`src/rtl/instr_encoder_loader.sv`:
```
// Packs decoded R-type fields into RV32I words and writes them to consecutive
// instruction-memory addresses. Optional macro RTYPE_CHECK_EN rejects non-R-type sets.
module instr_encoder_loader #(
  parameter int unsigned ADDR_W = 8,
  parameter int unsigned DEPTH  = 256
) (
  input  logic              clk,
  input  logic              rst,
  input  logic              start,
  input  logic              stop,
  input  logic              in_valid,
  output logic              in_ready,
  input  logic [6:0]        opcode,
  input  logic [4:0]        rs1,
  input  logic [4:0]        rs2,
  input  logic [4:0]        rd,
  input  logic [2:0]        funct3,
  input  logic [6:0]        funct7,
  output logic              mem_we,
  output logic [ADDR_W-1:0] mem_addr,
  output logic [31:0]       mem_wdata,
  output logic [ADDR_W:0]   count,
  output logic              full,
  output logic              error
);

  localparam int unsigned CNT_W = ADDR_W + 1;
  localparam logic [CNT_W-1:0] DEPTH_CNT = CNT_W'(DEPTH);

  typedef enum logic [1:0] {
    IDLE = 2'd0,
    LOAD = 2'd1,
    FULL = 2'd2
  } state_t;

  state_t            state;
  logic [ADDR_W-1:0] wr_ptr;
  logic              xfer;
  logic              legal;
  logic              commit;
  logic [31:0]       word;
  logic [CNT_W-1:0]  count_inc;

  assign xfer      = in_valid & in_ready;
  assign word      = {funct7, rs2, rs1, funct3, rd, opcode};
  assign count_inc = count + CNT_W'(1);
  assign commit    = xfer & legal;

`ifdef RTYPE_CHECK_EN
  assign legal = (opcode == 7'b0110011) && ((funct7 == 7'h00) || (funct7 == 7'h20));

  // Sticky until the next start or reset; a dropped start-cycle transfer does not count.
  always_ff @(posedge clk) begin
    if (rst) begin
      error <= 1'b0;
    end else if (start) begin
      error <= 1'b0;
    end else if (xfer && !legal) begin
      error <= 1'b1;
    end
  end
`else
  assign legal = 1'b1;
  assign error = 1'b0;
`endif

  // Pointer, count and write stage all advance on the accepting edge, so count
  // and full become visible in the same cycle as mem_we.
  always_ff @(posedge clk) begin
    if (rst) begin
      state     <= IDLE;
      in_ready  <= 1'b0;
      mem_we    <= 1'b0;
      mem_addr  <= '0;
      mem_wdata <= '0;
      wr_ptr    <= '0;
      count     <= '0;
      full      <= 1'b0;
    end else begin
      mem_we <= 1'b0;
      if (start) begin
        state    <= LOAD;
        in_ready <= 1'b1;
        wr_ptr   <= '0;
        count    <= '0;
        full     <= 1'b0;
      end else begin
        if (commit) begin
          mem_we    <= 1'b1;
          mem_addr  <= wr_ptr;
          mem_wdata <= word;
          wr_ptr    <= wr_ptr + ADDR_W'(1);
          count     <= count_inc;
          full      <= (count_inc == DEPTH_CNT);
        end
        case (state)
          IDLE: begin
            in_ready <= 1'b0;
          end
          LOAD: begin
            if (stop) begin
              state    <= IDLE;
              in_ready <= 1'b0;
            end else if (commit && (count_inc == DEPTH_CNT)) begin
              state    <= FULL;
              in_ready <= 1'b0;
            end else begin
              in_ready <= 1'b1;
            end
          end
          FULL: begin
            in_ready <= 1'b0;
            if (stop) begin
              state <= IDLE;
            end
          end
          default: begin
            state    <= IDLE;
            in_ready <= 1'b0;
          end
        endcase
      end
    end
  end

endmodule
```
`config.mk`:
```
export PLATFORM = asap7
export DESIGN_NAME = instr_encoder_loader
export DESIGN_NICKNAME = d
export VERILOG_FILES = /design/src/rtl/instr_encoder_loader.sv
export SDC_FILE = /design/constraint.sdc
export NUM_CORES = 1
export LEC_CHECK = 0
export BUFFER_PORTS_ARGS = -buffer_cell BUFx2_ASAP7_75t_R
export CAP_MARGIN = 20
export CELL_PAD_IN_SITES_DETAIL_PLACEMENT = 1
export CELL_PAD_IN_SITES_GLOBAL_PLACEMENT = 2
export CORE_ASPECT_RATIO = 0.7
export CORE_MARGIN = 1.5
export CORE_UTILIZATION = 36
export CORNER = WC
export CTS_BUF_LIST = BUFx2_ASAP7_75t_R BUFx4_ASAP7_75t_R BUFx8_ASAP7_75t_R
export DETAILED_ROUTE_END_ITERATION = 7
export PLACE_DENSITY_LB_ADDON = 0.25
export SKIP_LAST_GASP = 1
export SLEW_MARGIN = 5
export SYNTH_ARGS = -nofsm -noshare
export SYNTH_HDL_FRONTEND = slang
export SYNTH_SLANG_ARGS = --single-unit
```
`constraint.sdc`:
```
# times in ps, capacitances in fF
create_clock -name clk -period 555 [get_ports clk]
set_clock_uncertainty 10 [all_clocks]
set_input_delay 27.75 -clock clk [delete_from_list [all_inputs] [get_ports clk]]
set_output_delay 27.75 -clock clk [all_outputs]
set_load 0.5 [all_outputs]
```
==> results.sh <==
export IMPL_outcome="finished, final reports clean"
export IMPL_wl_m3_um=330
export IMPL_cp_start_kind="register"
export IMPL_end_kind="register"
export IMPL_post_cts_resized=0
export IMPL_yosysWarnings=1
export IMPL_wl_per_cell_um=1.88
export IMPL_portBuffers=88
export IMPL_r2r_start="in_ready"
export IMPL_cts_htree_levels=3
export IMPL_die_w_um=15.7
export IMPL_clk_insertion_delay_late_ps=88
export IMPL_syn_area_um2=40.8
export IMPL_clockBufferDepth=2
export IMPL_drc=0
export IMPL_ys_seq_area_share_pct=44.3
export IMPL_fin_util_pct=42.2
export IMPL_multi_input_area_um2=15.1
export IMPL_overflow=0
export IMPL_cp_data_arrival_time_ps=506
export IMPL_synth_nets=362
export IMPL_leakagePower_nw=631
export IMPL_powerDensity_nw_per_um2=4260
export IMPL_slew_viol_final=0
export IMPL_setup_violations=0
export IMPL_pin_count=90
export IMPL_nNetsFinal=413
export IMPL_fillers=745
export IMPL_fmax_ghz=2.31
export IMPL_async_reset_ff_share_pct=0
export IMPL_cts_setup_buffers=0
export IMPL_r2r_slack_ps=121
export IMPL_drtPass1Iterations=3
export IMPL_via_count=2724
export IMPL_max_vdd_ir_drop_mv=1.10
export IMPL_first_iter_violations=74
export IMPL_layout_min_cycle_time_ps=434
export IMPL_r2r_end="mem_addr[1]"
export IMPL_register_area_um2=18.1
export IMPL_final_hold_viol_count=0
export IMPL_grt_use_total_pct=5.58
export IMPL_synth_most_common_cell="DFFHQNx1"
export IMPL_ys_types=29
export IMPL_synthCells=325
export IMPL_synthDominantCellAreaShare_pct=44.3
export IMPL_grt_max_degree=50
export IMPL_rsz0062_at_grt="false"
export IMPL_start_util_pct=37.2
export IMPL_syn2layout_area_growth_pct=13.3
export IMPL_postRouteAntennaNets=0
export IMPL_cp_required_ps=627
export IMPL_synth_area_top_cells="DFFHQNx1, OA211x2, OR2x2"
export IMPL_synth_top_cell_by_area="DFFHQNx1"
export IMPL_coreArea_um2=110
export IMPL_hold_class="in2reg"
export IMPL_dieArea_um2=187
export IMPL_drt_m2_wl_um=384
export IMPL_crit_path_end="mem_addr[1]"
export IMPL_via_per_inst=6.16
export IMPL_top_layer_used="M5"
export IMPL_synthFlopType="DFFHQNx1"
export IMPL_rows=32
export IMPL_drive_gt1_share_pct=55.3
export IMPL_post_route_period_util_pct=78.1
export IMPL_wl_m4_um=74
export IMPL_gp_congestion=0.545
export IMPL_cts_buffers=9
export IMPL_dp_hpwl_um=592
export IMPL_synth_seq_cells=62
export IMPL_clk_pin_slew_ps=28
export IMPL_grt_pass1_vias=2683
export IMPL_die_y_um=11.9
export IMPL_cp_max_fo=49
export IMPL_post_synth_cell_area_avg_um2=0.126
export IMPL_worstMarginPinSlew_ps=226
export IMPL_fin_tns_setup_ps=0
export IMPL_cts_tree="built"
export IMPL_cap_violations=0
export IMPL_diodes=0
export IMPL_r2r_worst_path_cells=5
export IMPL_crit_start="in_ready"
export IMPL_cts_sinks=62
export IMPL_synth_common_cells="DFFHQNx1, INVx1, OA211x2"
export IMPL_root_buffer="BUFx4"
export IMPL_finalWirelength_um=833
export IMPL_grt_pass1_wl_mm=1.31
export IMPL_slew_headroom_pct=29.5
export IMPL_critPathKind="reg2reg"
## where the power goes
part | switching [W] | internal [W] | total [W]
combinational | 0.00000859 | 0.0000110 | 0.0000200
sequential | 0.00000137 | 0.000109 | 0.000110
clock | 0.0000337 | 0.0000329 | 0.0000667
total | 0.0000437 | 0.000153 | 0.000197
## timing repair
action	in CTS	in global routing
endpoints found under the setup margin	0	0
hold endpoints to repair	5	0
hold buffers	7	0
## worst max-delay path: stages (launching register included)
cell and delay, ps:
DFFHQNx1 127, INVx2 37, AND3x1 43, BUFx3 82, NAND2x1 31, OA211x2 63
## cell usage in the layout, fill, tap and decap left out
cell type  count
AND2x2         7
AND2x4         1
AND3x1        10
AND4x1         2
AO21x1         3
BUFx2         95
BUFx3          2
BUFx4          9
BUFx8          2
DFFHQNx1      62
INVx1         57
INVx2          3
INVx3          1
NAND2x1       14
NOR2x1         2
NOR3x2         1
OA211x2       42
OA21x2         3
OAI21x1        4
OAI22x1        2
OR2x2         36
OR3x1          4
OR3x2          1
OR4x1          6
OR5x1          2
OR5x2          1
TIELOx1        1
XNOR2x2        3
XOR2x2         2
## sequential cells by signal, summed over array words and instances (netlist names)
name       cells
in_ready       1
mem_we         1
state          2
mem_wdata     32
wr_ptr         8
count          9
full           1
mem_addr       8
## through the flow
| step | area (um2) | total power, W | hold WS, ps | std cells | setup WS [ps] |
|---|---|---|---|---|---|
| 2_1_floorplan | 40.8 | 0.000130 | 9.70 | 325 | 172 |
| 3_3_place_gp | 44.3 | 0.000133 | 50.2 | 422 | 146 |
| 5_1_grt | 46.2 | 0.000204 | 0.940 | 442 | 109 |
| 3_5_place_dp | 44.3 | 0.000134 | 50.8 | 422 | 140 |
| 6_report | 46.2 | 0.000197 | 7.04 | 442 | 121 |
| 4_1_cts | 46.2 | 0.000199 | 2.87 | 442 | 132 |
## routing by layer
layer / global-route usage (%) / up-vias
M4: 3.01 / 54
M5: 2.13 / 0
M6: 0 / 0
M7: 0 / -
M2: 13.0 / 1433
M3: 9.35 / 140
M1: - / 1097
## logic make-up (layout without fill, tap and decap cells)
logic type      count (synthesis)  count (layout)  share of synthesized area (%)
compound gates                 54              54                           15.3
xor+xnor                        5               5                           1.96
buf+inv                       116             169                           18.5
flops                          62              62                           44.3
other cells                     1               1                          0.107
simple gates                   87              87                           19.9
## worst min path at each step
stage                   start       endpoint  cells past startpoint
floorplan                 rst       in_ready                      1
global placement          rst       state[0]                      2
detailed placement        rst       state[0]                      2
CTS                     start       state[0]                      4
global route        funct7[5]  mem_wdata[30]                      3
finish                  start       in_ready                      4
## final cells by class
type / count / share of cell area [%]
Clock inverter: 2 / 0.252
Tap cell: 64 / 4.04
Clock buffer: 11 / 2.74
Tie cell: 1 / 0.0946
Sequential cell: 62 / 39.1
Timing Repair Buffer: 97 / 15.4
Multi-Input combinational cell: 146 / 32.7
Inverter: 59 / 5.68
Note: power is estimated with default switching activity, not from simulation.
